**config.mk**
```make
export PLATFORM = asap7
export DESIGN_NAME = pdp8_cycle_sequencer_flat
export DESIGN_NICKNAME = d
export VERILOG_FILES = /design/src/rtl/pdp8_cycle_sequencer_if.sv /design/src/rtl/pdp8_cycle_sequencer.sv /design/src/flat_wrapper.sv
export SDC_FILE = /design/constraint.sdc
export NUM_CORES = 1
export LEC_CHECK = 0
export BUFFER_PORTS_ARGS = -buffer_cell BUFx3_ASAP7_75t_R
export CORE_MARGIN = 2
export CORE_UTILIZATION = 51
export CORNER = TC
export CTS_BUF_LIST = BUFx4_ASAP7_75t_R BUFx8_ASAP7_75t_R
export CTS_CLUSTER_SIZE = 16
export DETAILED_ROUTE_END_ITERATION = 8
export GPL_TIMING_DRIVEN = 0
export PLACE_DENSITY_LB_ADDON = 0.05
export SLEW_MARGIN = 15
export SYNTH_ARGS = -nofsm -noshare
export SYNTH_HDL_FRONTEND = slang
export SYNTH_SLANG_ARGS = --single-unit
```
**constraint.sdc**
```tcl
# times in ps, capacitances in fF
create_clock -name clk -period 265 [get_ports clk]
set_input_delay 39.75 -clock clk [delete_from_list [all_inputs] [get_ports clk]]
set_output_delay 39.75 -clock clk [all_outputs]
set_load 5 [all_outputs]
```
**src/rtl/pdp8_cycle_sequencer_if.sv**
```systemverilog
// Memory request bus between the PDP-8 cycle sequencer and the memory port.
// The sequencer (master) issues requests; the memory (slave) returns the ack.
interface pdp8_cycle_sequencer_if;
    logic       mem_req;
    logic       mem_we;
    logic [1:0] ma_sel;
    logic [1:0] wd_sel;
    logic       mem_ack;

    modport master (
        output mem_req,
        output mem_we,
        output ma_sel,
        output wd_sel,
        input  mem_ack
    );

    modport slave (
        input  mem_req,
        input  mem_we,
        input  ma_sel,
        input  wd_sel,
        output mem_ack
    );
endinterface

```
**src/rtl/pdp8_cycle_sequencer.sv**
```systemverilog
// PDP-8 major-state controller: sequences each instruction through the Fetch,
// Defer and Execute memory cycles and drives the datapath strobes.
// Optional build macro PDP8_AUTOINDEX_EN: when defined, auto-index pointers
// (PPIND) are incremented and written back before the effective address is
// used; when undefined, PPIND behaves exactly like IND.
module pdp8_cycle_sequencer (
    input  logic                           clk,
    input  logic                           reset,
    input  logic                           run,
    input  logic                           aand,
    input  logic                           tad,
    input  logic                           isz,
    input  logic                           dca,
    input  logic                           jms,
    input  logic                           jmp,
    input  logic                           iot,
    input  logic                           opr,
    input  logic                           ind,
    input  logic                           ppind,
    input  logic                           md_zero,
    pdp8_cycle_sequencer_if.master         mem,
    output logic                           ld_ir,
    output logic                           ld_md,
    output logic                           inc_md,
    output logic                           inc_pc,
    output logic                           ld_pc,
    output logic                           clr_ac,
    output logic                           exec_stb,
    output logic                           instr_done,
    output logic [3:0]                     state
);

    typedef enum logic [3:0] {
        ST_HALT    = 4'd0,
        ST_FETCH   = 4'd1,
        ST_DECODE  = 4'd2,
        ST_DEFER   = 4'd3,
        ST_AUTOINC = 4'd4,
        ST_AUTOWR  = 4'd5,
        ST_OPRD    = 4'd6,
        ST_EXEC    = 4'd7,
        ST_ISZINC  = 4'd8,
        ST_ISZWR   = 4'd9,
        ST_DCAWR   = 4'd10,
        ST_JMSWR   = 4'd11,
        ST_JUMP    = 4'd12,
        ST_JMSINC  = 4'd13,
        ST_END     = 4'd14
    } state_t;

    state_t state_r;
    state_t state_nxt_s;
    logic   ind_r;
    logic   ack_s;

    // Route a memory-reference instruction to its first execute-phase state.
    // An op class with no memory operand finishes the instruction.
    function automatic state_t dispatch(input logic j_mp, input logic j_ms,
                                        input logic d_ca, input logic operand);
        state_t nxt;
        if (j_mp) begin
            nxt = ST_JUMP;
        end else if (j_ms) begin
            nxt = ST_JMSWR;
        end else if (d_ca) begin
            nxt = ST_DCAWR;
        end else if (operand) begin
            nxt = ST_OPRD;
        end else begin
            nxt = ST_END;
        end
        return nxt;
    endfunction

    // Effective-address source: the pointer loaded into MD when indirect,
    // otherwise the page/offset field of IR.
    function automatic logic [1:0] ea_sel(input logic indirect);
        return indirect ? 2'd2 : 2'd1;
    endfunction

    assign ack_s = mem.mem_ack;
    assign state = state_r;

    // State register and the indirect flag captured in DECODE.
    always_ff @(posedge clk) begin
        if (reset) begin
            state_r <= ST_HALT;
            ind_r   <= 1'b0;
        end else begin
            state_r <= state_nxt_s;
            if (state_r == ST_DECODE) begin
                ind_r <= ind | ppind;
            end else begin
                ind_r <= ind_r;
            end
        end
    end

    // Next-state logic and state-decoded outputs (ack-qualified where noted).
    always_comb begin
        state_nxt_s  = state_r;
        mem.mem_req  = 1'b0;
        mem.mem_we   = 1'b0;
        mem.ma_sel   = 2'd0;
        mem.wd_sel   = 2'd0;
        ld_ir        = 1'b0;
        ld_md        = 1'b0;
        inc_md       = 1'b0;
        inc_pc       = 1'b0;
        ld_pc        = 1'b0;
        clr_ac       = 1'b0;
        exec_stb     = 1'b0;
        instr_done   = 1'b0;
        case (state_r)
            ST_HALT: begin
                state_nxt_s = run ? ST_FETCH : ST_HALT;
            end
            ST_FETCH: begin
                mem.mem_req = 1'b1;
                ld_ir       = ack_s;
                inc_pc      = ack_s;
                state_nxt_s = ack_s ? ST_DECODE : ST_FETCH;
            end
            ST_DECODE: begin
                if (iot | opr) begin
                    state_nxt_s = ST_EXEC;
                end else if (ind | ppind) begin
                    state_nxt_s = ST_DEFER;
                end else begin
                    state_nxt_s = dispatch(jmp, jms, dca, aand | tad | isz);
                end
            end
            ST_DEFER: begin
                mem.mem_req = 1'b1;
                mem.ma_sel  = 2'd1;
                ld_md       = ack_s;
                if (!ack_s) begin
                    state_nxt_s = ST_DEFER;
`ifdef PDP8_AUTOINDEX_EN
                end else if (ppind) begin
                    state_nxt_s = ST_AUTOINC;
`endif
                end else begin
                    state_nxt_s = dispatch(jmp, jms, dca, aand | tad | isz);
                end
            end
`ifdef PDP8_AUTOINDEX_EN
            ST_AUTOINC: begin
                inc_md      = 1'b1;
                state_nxt_s = ST_AUTOWR;
            end
            ST_AUTOWR: begin
                mem.mem_req = 1'b1;
                mem.mem_we  = 1'b1;
                mem.ma_sel  = 2'd1;
                mem.wd_sel  = 2'd0;
                if (ack_s) begin
                    state_nxt_s = dispatch(jmp, jms, dca, aand | tad | isz);
                end else begin
                    state_nxt_s = ST_AUTOWR;
                end
            end
`endif
            ST_OPRD: begin
                mem.mem_req = 1'b1;
                mem.ma_sel  = ea_sel(ind_r);
                ld_md       = ack_s;
                if (!ack_s) begin
                    state_nxt_s = ST_OPRD;
                end else if (isz) begin
                    state_nxt_s = ST_ISZINC;
                end else begin
                    state_nxt_s = ST_EXEC;
                end
            end
            ST_EXEC: begin
                exec_stb    = 1'b1;
                state_nxt_s = ST_END;
            end
            ST_ISZINC: begin
                inc_md      = 1'b1;
                state_nxt_s = ST_ISZWR;
            end
            ST_ISZWR: begin
                mem.mem_req = 1'b1;
                mem.mem_we  = 1'b1;
                mem.ma_sel  = ea_sel(ind_r);
                mem.wd_sel  = 2'd0;
                inc_pc      = ack_s & md_zero;
                state_nxt_s = ack_s ? ST_END : ST_ISZWR;
            end
            ST_DCAWR: begin
                mem.mem_req = 1'b1;
                mem.mem_we  = 1'b1;
                mem.ma_sel  = ea_sel(ind_r);
                mem.wd_sel  = 2'd1;
                clr_ac      = ack_s;
                state_nxt_s = ack_s ? ST_END : ST_DCAWR;
            end
            ST_JMSWR: begin
                mem.mem_req = 1'b1;
                mem.mem_we  = 1'b1;
                mem.ma_sel  = ea_sel(ind_r);
                mem.wd_sel  = 2'd2;
                ld_pc       = ack_s;
                state_nxt_s = ack_s ? ST_JMSINC : ST_JMSWR;
            end
            ST_JUMP: begin
                mem.ma_sel  = ea_sel(ind_r);
                ld_pc       = 1'b1;
                state_nxt_s = ST_END;
            end
            ST_JMSINC: begin
                inc_pc      = 1'b1;
                state_nxt_s = ST_END;
            end
            ST_END: begin
                instr_done  = 1'b1;
                state_nxt_s = run ? ST_FETCH : ST_HALT;
            end
            default: begin
                state_nxt_s = ST_HALT;
            end
        endcase
    end

endmodule

```
**src/flat_wrapper.sv**
```systemverilog
// flat-port wrapper written by rule: the top's interface ports become plain ports
module pdp8_cycle_sequencer_flat 
  (clk, reset, run, aand, tad, isz, dca, jms, jmp, iot, opr, ind, ppind, md_zero, ld_ir, ld_md, inc_md, inc_pc, ld_pc, clr_ac, exec_stb, instr_done, state, mem_mem_req, mem_mem_we, mem_ma_sel, mem_wd_sel, mem_mem_ack);
  pdp8_cycle_sequencer_if mem_i ();
  input  logic clk;
  input  logic reset;
  input  logic run;
  input  logic aand;
  input  logic tad;
  input  logic isz;
  input  logic dca;
  input  logic jms;
  input  logic jmp;
  input  logic iot;
  input  logic opr;
  input  logic ind;
  input  logic ppind;
  input  logic md_zero;
  output logic ld_ir;
  output logic ld_md;
  output logic inc_md;
  output logic inc_pc;
  output logic ld_pc;
  output logic clr_ac;
  output logic exec_stb;
  output logic instr_done;
  output logic [3:0] state;
  output wire logic [$bits(mem_i.mem_req)-1:0] mem_mem_req;
  output wire logic [$bits(mem_i.mem_we)-1:0] mem_mem_we;
  output wire logic [$bits(mem_i.ma_sel)-1:0] mem_ma_sel;
  output wire logic [$bits(mem_i.wd_sel)-1:0] mem_wd_sel;
  input wire logic [$bits(mem_i.mem_ack)-1:0] mem_mem_ack;
  assign mem_mem_req = mem_i.mem_req;
  assign mem_mem_we = mem_i.mem_we;
  assign mem_ma_sel = mem_i.ma_sel;
  assign mem_wd_sel = mem_i.wd_sel;
  assign mem_i.mem_ack = mem_mem_ack;
  pdp8_cycle_sequencer u_core (.clk(clk), .reset(reset), .run(run), .aand(aand), .tad(tad), .isz(isz), .dca(dca), .jms(jms), .jmp(jmp), .iot(iot), .opr(opr), .ind(ind), .ppind(ppind), .md_zero(md_zero), .mem(mem_i), .ld_ir(ld_ir), .ld_md(ld_md), .inc_md(inc_md), .inc_pc(inc_pc), .ld_pc(ld_pc), .clr_ac(clr_ac), .exec_stb(exec_stb), .instr_done(instr_done), .state(state));
endmodule
```
==> reports/qor.txt, run 1 <==
Fin. Hold Viols = 0
worst skew pair latency = 45 ps
fin cells = 182
Largest delay share family, worst path = buffers and inverters
status = finished, violations left
failing checks = setup timing
GP Congestion = 0.5203
Die Y = 8.552 um
CP max stage delay = 73 ps
Clock Skews = 1.501 ps
largest net degree at the start of global routing = 13
Startpoint Class = register
CTS tree = done
worst setup path start = u_core.state[2]$_SDFF_PP0_
worst hold margin = 18.20 ps
vias = 1207
Layout area overhead = 58.35%
DRC = 0
post-synth cell types = 28
minimum clock period = 295.7 ps
NumNets Final = 166
worst hold path class = in -> reg
CP required = 225 ps
Arr. time, crit path = 256 ps
largest family of logic cells by synthesized area = simple AND/OR/NAND/NOR gates
DR iter-0 viols = 3
placed cells = 165
sequential element share of the synthesized area = 13.79%
Max Freq = 3.382 GHz
TritonCTS buffer count = 3
simple logic cell fraction of the synthesized area = 36.55%
share of layout cells above drive strength 1 = 60.00%
XOR/XNOR Fraction of Synth Area = 1.517%
crit path max fanout = 7
synthesized net count = 116
crit share post-route = 111.6%
Synth Cell Area = 10.57 um^2
final wirelength = 355 um
clk slew on worst S/H paths = 12 ps
Place WS = -1.304 ps
worst flop-to-flop path startpoint = u_core.state[2]$_SDFF_PP0_
clk buf depth = 2
CP Buf/Inv Count = 3
Post-DP HPWL = 251.6 um
Core Area = 19.36 um^2
Area after DPL = 14.30 um^2
final setup fails = 9
Synth Register Bits = 5
Slew HR = 86.35%
post-DR wirelength/cell = 1.951 um
Setup WS post-layout = -30.69 ps
CTS H-Tree Depth = 1
fin util = 86.45%
I/O pin count = 33
hold-fix buffers at CTS = 0
cell mode on critical path = BUFx3
worst-margin pin slew = 43.67 ps
FP Rows = 16
DRT antenna net count = 0
Buffers on Ports = 32
Slew Limit Fails = 0
crit path capture type = output pin
ANT cells = 0
# Max-Cap Violations = 0
Root Buffer = BUFx4
Setup CP Type = reg -> out
drt via density = 6.632
Slowest-stage cell, CP = DFFHQNx2
Hold Crit Start = reset
starting density of the core = 54.59%
CTS Sinks = 5
adder-cell share of the synthesized area = 0%
worst vdd ir = 6.211 mV
RSZ-0062 raised after global routing = true
first-pass GRT wire length = 552 um
synthesized area per cell = 0.1047 um^2
design area = 16.74 um^2
DIE AREA = 73.14 um^2
Leakage = 20.60 nW
wire length on M2 = 113 um
M3 Wirelength = 169 um
Mapped Cells = 101
CP Cell Sequence = BUFx6f, BUFx3, XOR2x2, AND4x1, BUFx3
die width = 8.552 um
vias in the first global route = 1138
Overflow after GRT = 0
compound-gate portion of the synthesized area = 33.93%
power density over the cells = 15700 nW/um^2
total global routing track utilization = 5.653%
first-pass iteration count of the detailed router = 4
synth warn = 1
routed length on M4 = 50 um
-- kinds of logic (layout without fill, tap and decap cells) --
family	after synthesis	count (layout)
buf+inv	19	68
xor+xnor	1	1
flops	5	5
simple gates	42	42
compound gates	34	34
-- worst min-delay path, delay by kind of cell --
family	cells	cell delay, ps
AOI/OAI and AO/OA	2	22
buffers and inverters	1	14
-- synth_stat cells --
cell | instances | area (um^2)
BUFx6f | 4 | 0.5832
AND2x4 | 1 | 0.1458
AO21x1 | 13 | 1.137
XOR2x2 | 1 | 0.1604
BUFx2 | 2 | 0.1458
DFFHQNx1 | 5 | 1.458
INVx2 | 2 | 0.1166
NOR2x1 | 6 | 0.5249
AND4x1 | 1 | 0.1021
AOI211x1 | 1 | 0.1750
AND2x2 | 8 | 0.6998
OR2x2 | 3 | 0.2624
OA211x2 | 4 | 0.4666
AND3x1 | 10 | 0.8748
AND5x1 | 1 | 0.1166
OA21x2 | 5 | 0.5103
INVx1 | 7 | 0.3062
AOI21x1 | 4 | 0.4666
OAI21x1 | 1 | 0.1166
AO32x1 | 5 | 0.5832
OR4x1 | 2 | 0.2041
INVx4 | 2 | 0.1750
OR3x1 | 2 | 0.1750
AO22x1 | 1 | 0.1312
NAND2x1 | 6 | 0.5249
OR5x2 | 1 | 0.1312
AND3x2 | 1 | 0.1021
BUFx3 | 2 | 0.1750
-- worst paths after layout --
kind	to	slack, ps	cells past startpoint
max	ld_md	-31	5
min	u_core.ind_r$_SDFFE_PP0P_	18	3
max reg2reg	u_core.state[0]$_SDFF_PP0_	28	7
min reg2reg	u_core.ind_r$_SDFFE_PP0P_	72	2
-- area by class of cell --
class	instances	area, um^2
multi-input cells	77	8.077
repair buffers	46	4.374
fillers	93	2.624
flip-flops and latches	5	1.487
well taps	32	0.9331
plain buffers	7	0.8456
inverters	11	0.6124
clock buffers	4	0.4082
-- through the flow --
stage	total power [W]	setup TNS [ps]
final	0.0002628	-153.5
after global routing	0.0002708	-198.5
after CTS	0.0002518	-119.5
after detailed placement	0.0001872	-1.304
after global placement	0.0001867	-0.3858
after floorplan	0.0001557	0
-- cells in the final DEF, fill, tap and decap left out, types with 5 or more instances in the layout --
master and n:
AO32x1 5, BUFx6f 10, BUFx3 43, AND2x2 5
NOR2x1 5, AO21x1 13, INVx1 7, AND3x1 10
OA21x2 5, NAND2x1 5
-- report_power, final --
group,internal [W],switching [W]
clock,0.0000267,0.00000964
combinational,0.0000959,0.0000901
sequential,0.0000333,0.00000718
total,0.000156,0.000107
-- layer usage --
layer / up-vias / part of all wire [%] / track usage (%)
M7: - / 0 / 0
M6: 0 / 0 / 0
M5: 0 / 5.9 / 2.954
M4: 21 / 14 / 2.701
M3: 103 / 48 / 11.06
M2: 627 / 32 / 10.82
M1: 456 / - / -
-- state kept, by name, indices dropped and copies added (netlist names) --
name	count
u_core.ind_r	1
u_core.state	4
-- repair_timing --
action,CTS,global route
endpoints found under the setup margin,9,11
resized for setup,14,10
setup buffers,13,1
pin swaps,8,4
(Power assumes the default switching activity.)
==> run 2: changes to the inputs <==
Settings changed: MAX_ROUTING_LAYER set to M5.
==> reports/qor.txt, run 2 (synthesis gave the netlist of run 1 again) <==
number of flip-flops in the largest register = 4 (unchanged)
Worst path depth = 6 (+1)
final setup fails = 9 (unchanged)
failing checks = setup timing
M3 Wirelength = 171 um (+1.2%)
Slowest-stage cell, CP = DFFHQNx2
Core Area = 19.36 um^2 (unchanged)
CP required = 225 ps (about the same)
worst vdd ir = 6.248 mV (+0.60%)
ANT cells = 0 (unchanged)
Hold Path Cell Cnt = 3 (unchanged)
placed cells = 165 (unchanged)
Fill cells = 93 (unchanged)
vias in the first global route = 1164 (+2.3%)
FP Rows = 16 (unchanged)
Fin. Hold Viols = 0 (unchanged)
Max Freq = 3.375 GHz (-0.22%)
CTS tree = done
CTS Sinks = 5 (unchanged)
Reg2Reg Depth = 7 (unchanged)
Startpoint Class = register
drt via density = 6.527 (-1.6%)
Post-DP HPWL = 251.6 um (unchanged)
total global routing track utilization = 7.328% (+1.7 points)
DRT antenna net count = 0 (unchanged)
design area = 16.72 um^2 (about the same)
CP Cell Sequence = NAND2x1, OR2x2, AO21x1, NAND2x1, AO32x1, BUFx3
worst hold path class = in -> reg
Buffers on Ports = 32 (unchanged)
NumNets Final = 166 (unchanged)
Die Y = 8.552 um (unchanged)
clk buf depth = 2 (unchanged)
CTS H-Tree Depth = 1 (unchanged)
routed length on M4 = 52 um (+4.0%)
CP Buf/Inv Count = 1 (-2)
fin cells = 182 (unchanged)
Tot Pwr = 0.0002624 W (-0.15%)
# Max-Cap Violations = 0 (unchanged)
post-DR wirelength/cell = 1.940 um (-0.56%)
TNS Setup = -128.6 ps (+24.86 ps)
die width = 8.552 um (unchanged)
cell mode on critical path = NAND2x1
I/O pin count = 33 (unchanged)
Slew Limit Fails = 0 (unchanged)
hold-fix buffers at CTS = 0 (unchanged)
wire length on M2 = 105 um (-7.1%)
Leakage = 20.68 nW (+0.39%)
Slew HR = 86.25% (-0.10 points)
CP max stage delay = 76 ps (+3 ps)
first-pass iteration count of the detailed router = 3 (-1)
clk slew on worst S/H paths = 12 ps (about the same)
Setup CP Type = reg -> out
Register Area = 1.487 um^2 (unchanged)
commonest non-fill, non-tap cell in the layout = BUFx3
share of layout cells above drive strength 1 = 59.33% (-0.67 points)
TritonCTS buffer count = 3 (unchanged)
minimum clock period = 296.3 ps (+0.6422 ps)
crit path capture type = output pin
Place WS = -1.352 ps (-0.04813 ps)
worst skew pair latency = 46 ps (about the same)
crit path max fanout = 5 (-2)
DRC = 0 (unchanged)
vias = 1188 (-1.6%)
starting density of the core = 54.59% (unchanged)
DIE AREA = 73.14 um^2 (unchanged)
Clock Skews = 1.758 ps (+0.2565 ps)
worst-margin pin slew = 44.00 ps (+0.3356 ps)
Setup WS post-layout = -31.34 ps (-0.6422 ps)
most frequent cells in the layout = BUFx3, AO21x1, BUFx6f, AND3x1, INVx1
status = finished, violations left
RSZ-0062 raised after global routing = true
DR iter-0 viols = 33 (+30)
crit share post-route = 111.8% (+0.24 points)
Area after DPL = 14.30 um^2 (unchanged)
Multi-input gate area = 8.019 um^2 (-0.72%)
Root Buffer = BUFx4
GP Congestion = 0.5726 (+10%)
power density over the cells = 15690 nW/um^2 (about the same)
final wirelength = 353 um (-0.56%)
Overflow after GRT = 0 (unchanged)
first-pass GRT wire length = 547 um (-0.91%)
Layout area overhead = 58.21% (about the same)
Largest delay share family, worst path = flip-flops
largest net degree at the start of global routing = 13 (unchanged)
Arr. time, crit path = 257 ps (about the same)
run 2: cell types whose count changed in the layout (fill, tap and decap cells not counted):
cell,change
BUFx3,-1
BUFx4f,+1
INVx2,-1
INVx3,+1
NOR2x1,+1
NOR2x2,-1
run 2: repair_timing:
item                                    in CTS  in global routing
setup buffers                               13                  1
gates resized for setup                     14                  9
endpoints found under the setup margin       9                 11
pin swaps                                    8                  4
run 2: power breakdown:
group / internal, W / total (W) / leakage, nW / switching [W]
combinational: 0.0000961 / 0.000186 / 19.0 / 0.0000895
sequential: 0.0000333 / 0.0000403 / 1.22 / 0.00000705
clock: 0.0000267 / 0.0000365 / 0.477 / 0.00000978
run 2: worst paths after layout:
kind / to / slack, ps / startpoint
setup / recovery: mem_ma_sel[0] / -31 / u_core.state[0]$_SDFF_PP0_
hold / removal: u_core.ind_r$_SDFFE_PP0P_ / 18 / reset
setup reg to reg: u_core.state[1]$_SDFF_PP0_ / 27 / u_core.state[0]$_SDFF_PP0_
hold reg to reg: u_core.ind_r$_SDFFE_PP0P_ / 73 / u_core.ind_r$_SDFFE_PP0P_
run 2: area by class of cell:
type | count | share of cell area (%)
plain buffers | 7 | 5.231
clock buffers | 4 | 2.441
inverters | 11 | 3.749
multi-input cells | 77 | 47.95
flip-flops and latches | 5 | 8.893
well taps | 32 | 5.580
repair buffers | 46 | 26.16
run 2: tightest hold or removal path: cells and delay by family:
family / cells / cell delay, ps
compound gates: 2 / 23
buf+inv: 1 / 14
run 2: layer usage:
layer | GRT usage [%] | share of wire, %
M3 | 10.98 | 48
M5 | 3.118 | 6.8
M6 | - | 0
M4 | 3.079 | 15
M2 | 10.40 | 30
M7 | - | 0
run 2: through the flow:
stage / util, % / hold slack [ps]
global route: 86.37 / 18.82
CTS: 83.51 / 18.10
floorplan: - / 48.72
detailed placement: 73.87 / 66.25
finish: 86.37 / 18.29
global placement: 73.87 / 66.29
